===== src/rtl/shift_pkg.sv =====
// Shared definitions for the execute-stage multi-cycle shifter.
package shift_pkg;

   localparam logic [1:0] SH_SLL  = 2'b00;
   localparam logic [1:0] SH_SRL  = 2'b01;
   localparam logic [1:0] SH_SRA  = 2'b10;
   localparam logic [1:0] SH_ROTL = 2'b11;

   typedef enum logic [1:0] {
      ST_IDLE  = 2'b00,
      ST_SHIFT = 2'b01,
      ST_DONE  = 2'b10
   } state_t;

endpackage


===== src/rtl/shift_step.sv =====
// One bounded shift step: a log2(STEP)+1 stage mux barrel moving acc by amt (0..STEP).
module shift_step
   import shift_pkg::*;
#(
   parameter int unsigned N    = 32,
   parameter int unsigned STEP = 8,
   localparam int unsigned AW  = $clog2(STEP) + 1
) (
   input  logic [N-1:0]  acc,
   input  logic [1:0]    op,
   input  logic          sign,
   input  logic [AW-1:0] amt,
   output logic [N-1:0]  shifted
);

   // Fixed-distance shift for one barrel stage; d never exceeds N.
   function automatic logic [N-1:0] stage(input logic [N-1:0] x, input logic [1:0] o,
                                          input logic s, input int unsigned d);
      logic [N-1:0] fill;
      fill = s ? ~({N{1'b1}} >> d) : '0;
      case (o)
         SH_SLL:  stage = x << d;
         SH_SRL:  stage = x >> d;
         SH_SRA:  stage = (x >> d) | fill;
         default: stage = (x << d) | (x >> (N - d));
      endcase
   endfunction

   always_comb begin
      shifted = acc;
      for (int k = 0; k < int'(AW); k++) begin
         if (amt[k]) shifted = stage(shifted, op, sign, 32'd1 << k);
      end
   end

endmodule


===== src/rtl/shift_unit.sv =====
// Multi-cycle registered shifter (SLL/SRL/SRA/ROTL), at most STEP positions per cycle.
module shift_unit
   import shift_pkg::*;
#(
   parameter int unsigned N    = 32,
   parameter int unsigned STEP = 8,
   parameter int unsigned SHW  = $clog2(N)
) (
   input  logic           clk,
   input  logic           rst,
   input  logic           flush,
   input  logic           start_valid,
   output logic           start_ready,
   input  logic [1:0]     op,
   input  logic [N-1:0]   din,
   input  logic [SHW-1:0] shamt,
   output logic [N-1:0]   result,
   output logic           done,
   output logic           busy
);

   localparam int unsigned AW = $clog2(STEP) + 1;

   state_t         state, state_d;
   logic [N-1:0]   acc, acc_d, result_d, shifted;
   logic [SHW-1:0] rem, rem_d, rem_next;
   logic [1:0]     op_q, op_d;
   logic           sign, sign_d;
   logic [AW-1:0]  amt;

   assign start_ready = (state == ST_IDLE) && !flush && !rst;

   // This cycle's step is min(rem, STEP).
   always_comb begin
      if (32'(rem) >= STEP) amt = AW'(STEP);
      else                  amt = AW'(rem);
      rem_next = rem - SHW'(amt);
   end

   shift_step #(.N(N), .STEP(STEP)) u_step (
      .acc     (acc),
      .op      (op_q),
      .sign    (sign),
      .amt     (amt),
      .shifted (shifted)
   );

   always_comb begin
      state_d  = state;
      acc_d    = acc;
      rem_d    = rem;
      op_d     = op_q;
      sign_d   = sign;
      result_d = result;
      case (state)
         ST_IDLE: begin
            if (start_valid && start_ready) begin
               op_d   = op;
               acc_d  = din;
               rem_d  = shamt;
               sign_d = din[N-1];
               if (shamt == '0) begin
                  result_d = din;
                  state_d  = ST_DONE;
               end else begin
                  state_d  = ST_SHIFT;
               end
            end
         end
         ST_SHIFT: begin
            acc_d = shifted;
            rem_d = rem_next;
            if (rem_next == '0) begin
               result_d = shifted;
               state_d  = ST_DONE;
            end
         end
         ST_DONE: state_d = ST_IDLE;
         default: state_d = ST_IDLE;
      endcase
      // A squashed shift leaves every register as it was, apart from returning to IDLE.
      if (flush) begin
         state_d  = ST_IDLE;
         acc_d    = acc;
         rem_d    = rem;
         op_d     = op_q;
         sign_d   = sign;
         result_d = result;
      end
   end

   always_ff @(posedge clk) begin
      if (rst) state <= ST_IDLE;
      else     state <= state_d;
   end

   always_ff @(posedge clk) begin
      if (rst) begin
         acc    <= '0;
         rem    <= '0;
         op_q   <= SH_SLL;
         sign   <= 1'b0;
         result <= '0;
         done   <= 1'b0;
         busy   <= 1'b0;
      end else begin
         acc    <= acc_d;
         rem    <= rem_d;
         op_q   <= op_d;
         sign   <= sign_d;
         result <= result_d;
         done   <= (state_d == ST_DONE);
         busy   <= (state_d != ST_IDLE);
      end
   end

endmodule


===== config.mk =====
export PLATFORM = asap7
export DESIGN_NAME = shift_unit
export DESIGN_NICKNAME = d
export VERILOG_FILES = /design/src/rtl/shift_pkg.sv /design/src/rtl/shift_step.sv /design/src/rtl/shift_unit.sv
export SDC_FILE = /design/constraint.sdc
export NUM_CORES = 1
export LEC_CHECK = 0
export ABC_CLOCK_PERIOD_IN_PS = 440
export BUFFER_PORTS_ARGS = -buffer_cell BUFx4_ASAP7_75t_R
export CAP_MARGIN = 5
export CORE_ASPECT_RATIO = 0.9
export CORE_UTILIZATION = 45
export CORNER = BC
export DETAILED_ROUTE_END_ITERATION = 8
export GPL_ROUTABILITY_DRIVEN = 0
export HOLD_SLACK_MARGIN = 3.0
export PLACE_DENSITY_LB_ADDON = 0.12
export SETUP_SLACK_MARGIN = 15.0
export SLEW_MARGIN = 10
export SYNTH_ARGS = -nofsm -noshare
export SYNTH_HDL_FRONTEND = slang
export SYNTH_HIERARCHICAL = 1
export SYNTH_MINIMUM_KEEP_SIZE = 0
export SYNTH_SLANG_ARGS = --single-unit

===== constraint.sdc =====
# times in ps, capacitances in fF
create_clock -name clk -period 440 [get_ports clk]
set_clock_uncertainty 15 [all_clocks]
set_input_delay 22 -clock clk [delete_from_list [all_inputs] [get_ports clk]]
set_output_delay 22 -clock clk [all_outputs]
set_load 1 [all_outputs]

Word level (Yosys, flattened, before mapping)

Index checks and enable logic that the tools add are counted.

Order comparisons: 1
Add/sub/neg operators: 1
Reductions and logical operators: 14
Mux-type cells: 26
Bitwise logic cells: 9
Eq/ne operators: 7

Operators by type and width:

| kind                                                              | number |
|---|---|
| two-way mux 32 bit                                                | 12 |
| one-hot mux 32 bit (3 select lines)                               | 4 |
| one-hot mux 32 bit (2 select lines)                               | 2 |
| bitwise OR 24 x 32 -> 32 bit                                      | 1 |
| bitwise OR 28 x 32 -> 32 bit                                      | 1 |
| bitwise OR 30 x 32 -> 32 bit                                      | 1 |
| bitwise OR 31 x 32 -> 32 bit                                      | 1 |
| bitwise OR 32 x 1 -> 32 bit                                       | 1 |
| bitwise OR 32 x 2 -> 32 bit                                       | 1 |
| bitwise OR 32 x 4 -> 32 bit                                       | 1 |
| bitwise OR 32 x 8 -> 32 bit                                       | 1 |
| logical NOT 5 bit                                                 | 2 |
| one-hot mux 5 bit (2 select lines)                                | 1 |
| two-way mux 2 bit                                                 | 4 |
| AND reduction 3 bit                                               | 2 |
| greater-or-equal comparator 5 x 4 -> 1 bit, second input constant | 1 |
| two-way mux 5 bit                                                 | 1 |
| AND reduction 5 bit                                               | 1 |
| subtractor 5 x 4 -> 5 bit                                         | 1 |
| == test 2 x 1 -> 1 bit, second input constant                     | 2 |
| == test 2 bit, second input constant                              | 2 |
| logical NOT 2 bit                                                 | 2 |
| two-way mux 4 bit                                                 | 1 |
| != test 2 x 1 -> 1 bit, second input constant                     | 2 |
| 6 further kinds                                                   | 10 |

Register bits: 76
Output and inout bits: 35
Input bits: 43

Logic depth before layout (Yosys ltp)

Gate-level depths: netlist of run 1.

Depth in word-level cells: 15
Mapped depth: 14

Hierarchy

Netlist of run 1, hierarchy kept.

By module, submodules not included:

| module     | times used | sequential area each (µm²) | cells each | area an instance (µm²) |
|---|---|---|---|---|
| shift_unit | 1          | 21.870                     | 471        | 63.948 |
| shift_step | 1          | 0.000                      | 578        | 59.399 |

Least setup slack after synthesis of run 1

No wires, ideal clock.

Path kind: reg2reg
Start: reg rem[3]
End: reg acc[3]
Library setup time: 10.1 ps
Data required time: 414.9 ps
Path slack: 81.5 ps
Path buffers: 2
Cell stages (with the launch flop): 14
Arrival: 333.4 ps
Cells stage by stage: DFFHQNx1 NAND2x1 NOR2x1 BUFx2 BUFx2 AND3x1 OR5x1 OA211x2 AO221x1 AO22x1 AO221x1 AND3x1 AO21x1 OA211x2

Elaborated cells on any way between the ends: 16
Those cells by class: order compare (1); mux (9); bitwise (6)

RTL lines:

| item                                       | line              | text |
|---|---|---|
| start: declaration                         | shift_unit.sv:26  | `logic [SHW-1:0] rem, rem_d, rem_next;` |
| start signal: assignment                   | shift_unit.sv:108 | `rem <= rem_d;` |
| greater-or-equal comparator 5 x 4 -> 1 bit | shift_unit.sv:35  | `if (32'(rem) >= STEP) amt = AW'(STEP);` |
| two-way mux 4 bit (*)                      | shift_unit.sv:35  |  |
| named net amt[3]                           | shift_unit.sv:29  | `logic [AW-1:0] amt;` |
| two-way mux 32 bit (*)                     | shift_step.sv:32  | `if (amt[k]) shifted = stage(shifted, op, sign, 32'd1 << k);` |
| named net shifted[3]                       | shift_unit.sv:25  | `logic [N-1:0] acc, acc_d, result_d, shifted;` |
| one-hot mux 32 bit (2 select lines) (*)    | shift_unit.sv:55  | `case (state)` |
| end signal: assignment                     | shift_unit.sv:99  | `acc <= '0;` |
| end signal: assignment                     | shift_unit.sv:107 | `acc <= acc_d;` |
| end: declaration                           | shift_unit.sv:25  |  |

The timed path passes the listed nets; every way through them passes the cells marked *.
A chain may end at the register's enable or synchronous reset.

Worst setup path in the final report of run 1

Start: reg rem[3]
End: reg acc[7]

Same word-level chain as after synthesis.

==> flow_summary.json, run 1 <==
{
  "status": "completed",
  "route.m3.wl_um": 1740,
  "fin_util_pct": 50.6,
  "layout-drive-gt1-share_pct": 43.7,
  "finalSetupViolations": 0,
  "pwr-share-comb_pct": 36.9,
  "crit_family": "compound AO/OA/AOI/OAI gates",
  "syn_inst": 1049,
  "wl_m2_um": 1410,
  "synth_area_leader_cell": "DFFHQNx1",
  "drt_wl_total_um": 3610,
  "report.final.slew_viol_count": 0,
  "async_reset_ff_share_pct": 0,
  "p_int_uw": 522,
  "avgSynthCellArea_um2": 0.118,
  "synth_top_area_share_pct": 17.7,
  "finalSetupTns_ps": 0,
  "antenna_cells": 0,
  "final_common_cell": "INVx1",
  "core_um2": 268,
  "cts_tree": "done",
  "syn_area_um2": 123,
  "die_h_um": 17.7,
  "whs_ps": 4.97,
  "ir_drop_mv": 2.26,
  "grt_pass1_vias": 9404,
  "clock_sinks": 75,
  "crit_arrival_ps": 437,
  "synth-seq-cells": 75,
  "p_clk_share_pct": 29.0,
  "hp-class": "in2reg",
  "yosys_most_used_dff": "DFFHQNx1",
  "slowest_delay_ps": 51,
  "dp_cells": 1162,
  "drcViolationCount": 0,
  "holdCritStartpoint": "din[18]",
  "die_area_um2": 344,
  "vias": 10706,
  "path_clk_slew_ps": 21,
  "finalWorstPathRequiredPeriod_ps": 404,
  "h-tree-depth": 3,
  "multi_input_area_um2": 87.4,
  "track_usage_pct": 12.3,
  "grt_start_max_net_pins": 67,
  "rsz0062_at_grt": "no",
  "gr-total-overflow": 0,
  "rows": 57,
  "instances_no_fill": 1238,
  "crit_type": "reg2reg",
  "cp_slowest_cell": "DFFHQNx1",
  "regArea_um2": 21.9,
  "nNetsFinal": 1162,
  "crit_chain": "NAND2x1, NOR2x1, BUFx6f, AND2x2, AND2x2, OR4x1, AO221x1, AO222x2, OA21x2, AO221x1, AND3x1, AO21x1, OA211x2",
  "worst_slack_ps": 35.8,
  "final_cell_mix": "INVx1, BUFx4, AND2x2, AO21x1, DFFHQNx1",
  "required_ps": 472,
  "yosysSeqAreaShare_pct": 17.7,
  "routedWlPerCell_um": 2.92,
  "cts_setup_buffers": 0,
  "drt-initial-drc-count": 385,
  "rrSetupSlack_ps": 36,
  "cellLeakagePower_nw": 89.4,
  "cp_num_buf_inv": 1,
  "tightest_slew_ps": 200,
  "cp-end-kind": "flop",
  "finalHoldViolCount": 0,
  "io-pin-count": 78,
  "ys_types": 40,
  "cts_root_buf": "BUFx4",
  "avgViaCountPerCell": 8.65,
  "maxCapViolCount": 0,
  "syn-num-nets": 1092,
  "die_width_um": 19.5,
  "crit_fanout": 66,
  "setup.worst_path.start": "rem[3]$_SDFFE_PP0P_",
  "synth_area_leaders": "DFFHQNx1, AO31x2, AOI211x1, OA211x2, AND2x2",
  "cts_max_path_buffers": 2,
  "p_sw_share_pct": 35.4,
  "cts_made_buffers": 9,
  "power_density_nw_per_um2": 5970,
  "period_share_pct": 91.9,
  "place_ws_ps": 46.6,
  "netSwitchingPower_uw": 286,
  "rr_startpoint": "rem[3]$_SDFFE_PP0P_",
  "start_util_pct": 46.1,
  "port_buffers": 77,
  "ys_warn_count": 33,
  "grt_pass1_wl_um": 5440,
  "fillerInstances": 1379,
  "cp-start-kind": "flop",
  "drtAntennaViolNets": 0,
  "timing.slew.headroom_pct": 37.6,
  "wl_m4_um": 397,
  "area_delta_synth_final_pct": 9.82,
  "clk_latency_ps": 51,
  "dr.pass1.iters": 4,
  "seqPwrFrac_pct": 34.1,
  "hpwl_um": 2640,
  "fmax_ghz": 2.47
}
-- state kept, by name, summed over array words and instances, names as in the netlist --
| name | flops |
|---|---|
| acc | 32 |
| busy | 1 |
| op_q | 2 |
| rem | 5 |
| result | 32 |
| sign | 1 |
| state | 2 |
-- worst reg2reg max path, delay by kind of cell (launching register included) --
family / cells / stage delay (ps)
simple gates: 6 / 157
compound gates: 6 / 156
flops: 1 / 51
buf+inv: 1 / 24
-- layer usage --
metal / vias up / share of wire (%) / global-route usage, %
M7: - / 0 / 0
M6: 0 / 0.083 / 0
M5: 2 / 1.8 / 1.69
M4: 66 / 11 / 3.27
M3: 791 / 48 / 24.6
M2: 5850 / 39 / 30.2
M1: 3997 / - / -
-- cells by family after synthesis --
| logic type | count (synthesis) | synth area share [%] |
|---|---|---|
| AOI/OAI and AO/OA | 412 | 45.4 |
| and+or+nand+nor | 344 | 25.2 |
| buffers and inverters | 216 | 11.4 |
| DFF | 75 | 17.7 |
| xor gates and xnor gates | 2 | 0.272 |
-- Yosys cell counts, types with 9 or more instances --
master    number
OR2x2         47
AO221x1       40
OA211x2       64
BUFx2         89
AOI21x1       10
OR3x1         33
OA21x2        34
NAND2x1       40
AND3x1        74
AO31x2        34
BUFx6f         9
NOR2x1        33
AO21x1        83
OR4x1         14
OA22x2        10
AND2x2        84
DFFHQNx1      75
INVx1        109
AO32x1        11
OA31x2        10
OAI21x1       38
AOI211x1      43
-- power groups by stage --
stage,Combinational (mW),Clock [mW],Sequential (mW)
2_1_floorplan,0.242,0,0.284
3_3_place_gp,0.284,0,0.286
3_5_place_dp,0.282,0,0.286
4_1_cts,0.294,0.236,0.276
5_1_grt,0.307,0.244,0.276
6_report,0.298,0.235,0.275
-- path summary, 6_finish.rpt --
kind / end / cells after the start
max: acc[7]$_SDFFE_PP0P_ / 13
min: result[18]$_SDFFE_PP0P_ / 4
min reg2reg: result[8]$_SDFFE_PP0P_ / 3
max reg2reg: acc[7]$_SDFFE_PP0P_ / 13
-- timing repair --
action / CTS / global route
gates resized for setup: 0 / 0
endpoints found under the hold margin: 72 / 1
hold buffers: 59 / 1
-- metrics by stage --
step	cell area (um^2)	power, mW
2_1_floorplan	123	0.526
3_3_place_gp	128	0.570
3_5_place_dp	128	0.568
4_1_cts	135	0.806
5_1_grt	135	0.827
6_report	135	0.809
-- cell type report --
type                       instances  area share [%]
inverter                         109            3.54
clock inverter                     5           0.721
clock buffer                      11            1.32
sequential                        75            16.1
multi-input combinational        758            64.5
timing repair buffer             166            11.3
tap                              114            2.45
Note: power is estimated with default switching activity, not from simulation.
==> run 2, diff against run 1 <==
--- a/config.mk
+++ b/config.mk
@@ -8,7 +8,7 @@
 export ABC_CLOCK_PERIOD_IN_PS = 440
 export BUFFER_PORTS_ARGS = -buffer_cell BUFx4_ASAP7_75t_R
-export CAP_MARGIN = 5
+export CAP_MARGIN = 20
 export CORE_ASPECT_RATIO = 0.9
-export CORE_UTILIZATION = 45
+export CORE_UTILIZATION = 55
 export CORNER = BC
 export DETAILED_ROUTE_END_ITERATION = 8
--- a/constraint.sdc
+++ b/constraint.sdc
@@ -4,3 +4,3 @@
 set_input_delay 22 -clock clk [delete_from_list [all_inputs] [get_ports clk]]
 set_output_delay 22 -clock clk [all_outputs]
-set_load 1 [all_outputs]
+set_load 2 [all_outputs]
==> run 2 against run 1 <==
Power down 7.5%. Routed wire length is 5.3% lower. Highest routed layer unchanged. Design area down 1.3%. Critical endpoint is now acc[3]$_SDFFE_PP0P_. Largest cell class unchanged. Sequential share of layout area grew 0.21 points. Sequential power barely moved. Worst setup slack got worse by 2.5 ps. Sequential cell count unchanged. Largest power group unchanged. Critical path type unchanged. Count of clock-buffer cells in the layout down 1.
==> flow_summary.json, run 2 (synthesized netlist as in run 1, its figures left out) <==
{
  "drtAntennaViolNets": 0,
  "worst_slack_ps": 33.3,
  "clk_latency_ps": 50,
  "layout-drive-gt1-share_pct": 43.2,
  "cts_tree": "done",
  "period_share_pct": 92.4,
  "cp-end-kind": "flop",
  "crit_chain": "NAND2x1, BUFx3, NOR2x1, BUFx3, AND2x2, OA211x2, AO221x1, AO22x1, AO221x1, AND3x1, AO21x1, OA211x2",
  "vias": 10709,
  "cts_setup_buffers": 0,
  "r2r_end": "acc[3]$_SDFFE_PP0P_",
  "cellLeakagePower_nw": 88.6,
  "cts_max_path_buffers": 2,
  "io-pin-count": 78,
  "core_um2": 221,
  "drt-initial-drc-count": 325,
  "regArea_um2": 21.9,
  "final_common_cell": "INVx1",
  "finalWorstPathRequiredPeriod_ps": 407,
  "hp-class": "in2reg",
  "cts_root_buf": "BUFx4",
  "routedWlPerCell_um": 2.81,
  "grt_pass1_wl_um": 5190,
  "multi_input_area_um2": 87.4,
  "drcViolationCount": 0,
  "rr_startpoint": "rem[3]$_SDFFE_PP0P_",
  "gr-total-overflow": 0,
  "reg_top3": "acc: 32 flops, result: 32 flops, rem: 5 flops",
  "die_width_um": 17.8,
  "path_clk_slew_ps": 21,
  "maxCapViolCount": 0,
  "fillerInstances": 1204,
  "cts_made_buffers": 9,
  "rows": 52,
  "track_usage_pct": 13.9,
  "rrSetupSlack_ps": 33,
  "port_buffers": 77,
  "cp-start-kind": "flop",
  "die_area_um2": 288,
  "area_delta_synth_final_pct": 8.39,
  "report.final.slew_viol_count": 0,
  "crit_arrival_ps": 438,
  "power_density_nw_per_um2": 5600,
  "grt_start_max_net_pins": 48,
  "ir_drop_mv": 2.20,
  "required_ps": 472,
  "crit_type": "reg2reg",
  "die_h_um": 16.2,
  "antenna_cells": 0,
  "nNetsFinal": 1152,
  "grt_pass1_vias": 9311,
  "dr.pass1.iters": 5,
  "hpwl_um": 2520,
  "place_ws_ps": 50.1,
  "finalSetupTns_ps": 0,
  "cp-endpoint": "acc[3]$_SDFFE_PP0P_",
  "avgViaCountPerCell": 8.79,
  "reg2reg_depth": 12,
  "status": "completed",
  "slowest_delay_ps": 51,
  "finalHoldViolCount": 0,
  "start_util_pct": 55.9,
  "cp_slowest_cell": "DFFHQNx1",
  "rsz0062_at_grt": "no",
  "clock_sinks": 75,
  "timing.slew.headroom_pct": 39.2,
  "h-tree-depth": 3,
  "tightest_slew_ps": 195,
  "final_cell_mix": "INVx1, BUFx4, AND2x2, AO21x1, DFFHQNx1",
  "setup.worst_path.start": "rem[3]$_SDFFE_PP0P_",
  "drt_wl_total_um": 3420,
  "fmax_ghz": 2.46,
  "finalSetupViolations": 0,
  "crit_fanout": 39
}
-- run 2: changes by cell type in the layout (fill, tap and decap cells not counted), sizes merged --
cell and delta:
BUF -11, CKINVDC -1, INV +2
-- run 2: cell type report --
class / instances / area share (%)
inverters: 109 / 3.59
multi-input cells: 758 / 65.4
clock buffers: 10 / 0.774
clock inverters: 6 / 0.589
well taps: 104 / 2.27
repair buffers: 156 / 11.0
flip-flops and latches: 75 / 16.4
-- run 2: worst max-delay path, delay by kind of cell, from the launching register on --
family / cells / cell delay [ps]
buffers and inverters: 2 / 72
and+or+nand+nor: 4 / 93
AOI/OAI and AO/OA: 6 / 146
DFF: 1 / 51
-- run 2: stage by stage --
step / utilization, % / instance area [um^2] / instances / hold WS [ps] / power (mW)
floorplan: - / 123 / 1049 / 15.9 / 0.527
global placement: 58.2 / 128 / 1154 / 35.6 / 0.568
detailed placement: 58.2 / 128 / 1154 / 35.8 / 0.568
CTS: 60.6 / 134 / 1217 / 3.04 / 0.742
global route: 60.6 / 134 / 1218 / 3.57 / 0.763
finish: 60.6 / 134 / 1218 / 4.45 / 0.748
-- run 2: repair_timing --
item | CTS | global route
endpoints found under the hold margin | 68 | 1
gates resized for setup | 0 | 0
hold buffers | 47 | 1
-- run 2: metal layers --
| metal | vias to the layer above | wire length (um) | track usage, % |
|---|---|---|---|
| M5 | 2 | 58 | 1.49 |
| M7 | - | 0 | 0 |
| M6 | 0 | 2 | 0 |
| M1 | 3977 | - | - |
| M3 | 943 | 1660 | 28.1 |
| M4 | 75 | 440 | 3.73 |
| M2 | 5712 | 1260 | 34.1 |
-- run 2: worst min-delay path by stage --
stage                  start                     end  slack (ps)  cells past startpoint
detailed placement  shamt[3]     rem[3]$_SDFFE_PP0P_          36                      3
global route          din[6]  result[6]$_SDFFE_PP0P_           4                      4
global placement    shamt[3]     rem[3]$_SDFFE_PP0P_          36                      3
finish                din[6]  result[6]$_SDFFE_PP0P_           4                      4
CTS                 shamt[0]     rem[0]$_SDFFE_PP0P_           3                      4
floorplan           shamt[3]     rem[3]$_SDFFE_PP0P_          16                      2
-- run 2: report_power, final --
group / switching [mW] / internal, mW
clock network: 0.111 / 0.0650
logic: 0.162 / 0.135
registers: 0.00818 / 0.268
total: 0.281 / 0.467
==> run 3, diff against run 2 <==
- ABC_AREA: default -> 1
==> run 3 against run 2 <==
Non-clock buffer count shrank 2. Routed wire length shrank 18%. Core utilization is 0.29 points higher. Sequential cell count did not move. Count of clock-buffer cells in the layout unchanged. Design area decreased by 2.5%. Cell count up 3.6%. Largest power group unchanged.
==> flow_summary.json, run 3 <==
{
  "core_um2": 214,
  "cp-endpoint": "result[8]$_SDFFE_PP0P_",
  "die_area_um2": 283,
  "reg_top3": "acc: 32 flops, result: 32 flops, rem: 5 flops",
  "syn-num-nets": 1123,
  "ys_types": 31,
  "io-pin-count": 78,
  "worst_slack_ps": 56.9,
  "area_delta_synth_final_pct": 7.97,
  "grt_pass1_vias": 8443,
  "path_depth": 14,
  "crit_fanout": 35,
  "cts_max_path_buffers": 2,
  "yosysSeqAreaShare_pct": 18.1,
  "finalWorstPathRequiredPeriod_ps": 383,
  "yosys_most_used_dff": "DFFHQNx1",
  "avgViaCountPerCell": 7.29,
  "die_h_um": 16.1,
  "synth_top_area_share_pct": 18.1,
  "gr-total-overflow": 0,
  "crit_arrival_ps": 405,
  "cts_made_buffers": 9,
  "routedWlPerCell_um": 2.23,
  "place_ws_ps": 73.1,
  "die_width_um": 17.6,
  "rrSetupSlack_ps": 57,
  "ys_warn_count": 33,
  "crit_chain": "NAND2x2, BUFx3, NOR2x1, INVx1, BUFx6f, AOI21x1, AOI21x1, NOR2x1, OAI21x1, NAND2x1, AOI21x1, OA21x2, OAI21x1, AOI21x1",
  "hp-class": "in2reg",
  "drtAntennaViolNets": 0,
  "drt-initial-drc-count": 195,
  "crit_type": "reg2reg",
  "hpwl_um": 2130,
  "drt_wl_total_um": 2820,
  "nNetsFinal": 1198,
  "antenna_cells": 0,
  "setup.worst_path.start": "rem[3]$_SDFFE_PP0P_",
  "cts_setup_buffers": 0,
  "cp-end-kind": "flop",
  "layout-drive-gt1-share_pct": 20.3,
  "rsz0062_at_grt": "no",
  "r2r_end": "result[8]$_SDFFE_PP0P_",
  "drcViolationCount": 0,
  "instances_no_fill": 1262,
  "path_clk_slew_ps": 22,
  "synth-seq-cells": 75,
  "required_ps": 462,
  "report.final.slew_viol_count": 0,
  "synth_area_leaders": "DFFHQNx1, AOI21x1, NOR2x1, OAI21x1, NAND2x1",
  "syn_area_um2": 121,
  "synth.most_common_cell": "NOR2x1",
  "period_share_pct": 87.1,
  "port_buffers": 77,
  "cts_hold_buf": 52,
  "rr_startpoint": "rem[3]$_SDFFE_PP0P_",
  "clk_latency_ps": 50,
  "finalHoldViolCount": 0,
  "fin_util_pct": 60.9,
  "rows": 51,
  "h-tree-depth": 3,
  "finalSetupTns_ps": 0,
  "async_reset_ff_share_pct": 0,
  "syn_inst": 1080,
  "dr.pass1.iters": 4,
  "grt_pass1_wl_um": 4450,
  "cts_root_buf": "BUFx4",
  "status": "completed",
  "reg2reg_depth": 14,
  "ir_drop_mv": 2.30,
  "fmax_ghz": 2.61,
  "vias": 9202,
  "report.power.total_uw": 789,
  "cellLeakagePower_nw": 81.0,
  "final_cell_mix": "NOR2x1, AOI21x1, NAND2x1, OAI21x1, INVx1",
  "crit_family": "compound AO/OA/AOI/OAI gates",
  "grt_start_max_net_pins": 41,
  "tightest_slew_ps": 196,
  "netlist_top_cells_count": "NOR2x1, AOI21x1, NAND2x1",
  "cp_slowest_cell": "DFFHQNx1",
  "clock_sinks": 75,
  "cts_tree": "done",
  "fillerInstances": 1254,
  "synth_area_leader_cell": "DFFHQNx1",
  "start_util_pct": 56.4,
  "final_common_cell": "NOR2x1",
  "timing.slew.headroom_pct": 38.7,
  "cp-start-kind": "flop",
  "maxCapViolCount": 0,
  "timing.critical_path.mode_cell": "AOI21x1",
  "track_usage_pct": 12.3,
  "power_density_nw_per_um2": 6050,
  "finalSetupViolations": 0,
  "avgSynthCellArea_um2": 0.112,
  "dp_cells": 1193,
  "slowest_delay_ps": 52,
  "cts_resized": 0,
  "cp_num_buf_inv": 3
}
## run 3: metrics by stage
stage	hold WS [ps]	cell area (um^2)
global route	3.03	130
floorplan	12.6	121
detailed placement	30.3	125
finish	3.73	130
CTS	3.27	130
global placement	30.1	125
## run 3: final cells by class
type / count / area (um^2) / area share [%]
Sequential cell: 75 / 21.9 / 16.8
Inverter: 92 / 4.11 / 3.15
Tap cell: 102 / 2.97 / 2.28
Timing Repair Buffer: 154 / 14.3 / 11.0
Multi-Input combinational cell: 823 / 85.3 / 65.4
Clock inverter: 6 / 0.787 / 0.604
Clock buffer: 10 / 1.04 / 0.794
## run 3: worst min path at each step
stage               cells after the start                 endpoint  slack [ps]            startpoint
floorplan                               1     op_q[0]$_SDFFE_PP0P_          13                 op[0]
global placement                        2     op_q[1]$_SDFFE_PP0P_          30                 op[1]
detailed placement                      2     acc[15]$_SDFFE_PP0P_          30  acc[15]$_SDFFE_PP0P_
CTS                                     5  result[23]$_SDFFE_PP0P_           3               din[23]
global route                            5  result[23]$_SDFFE_PP0P_           3               din[23]
finish                                  5  result[23]$_SDFFE_PP0P_           4               din[23]
## run 3: cells by family after synthesis
group,count (synthesis),synth area share (%)
buffers and inverters,182,11.3
xor gates and xnor gates,2,0.266
and+or+nand+nor,400,31.7
AOI/OAI and AO/OA,421,38.6
DFF,75,18.1
## run 3: report_power, final
part / switching [mW] / internal, mW
Clock: 0.109 / 0.0648
Sequential: 0.00623 / 0.268
Combinational: 0.226 / 0.116
Total: 0.341 / 0.449
## run 3: metal layers
| metal | part of all wire, % | routed length, um | global-route usage [%] |
|---|---|---|---|
| M2 | 41 | 1150 | 30.3 |
| M3 | 49 | 1380 | 24.0 |
| M4 | 7.5 | 212 | 3.21 |
| M5 | 2.6 | 73 | 2.24 |
| M6 | 0 | 0 | 0 |
| M7 | 0 | 0 | 0 |
## run 3: worst reg2reg max path, stage delays in order (launching register included)
cell	delay (ps)
DFFHQNx1	52
NAND2x2	21
BUFx3	49
NOR2x1	30
INVx1	14
BUFx6f	23
AOI21x1	40
AOI21x1	20
NOR2x1	13
OAI21x1	22
NAND2x1	14
AOI21x1	10
OA21x2	22
OAI21x1	14
AOI21x1	12
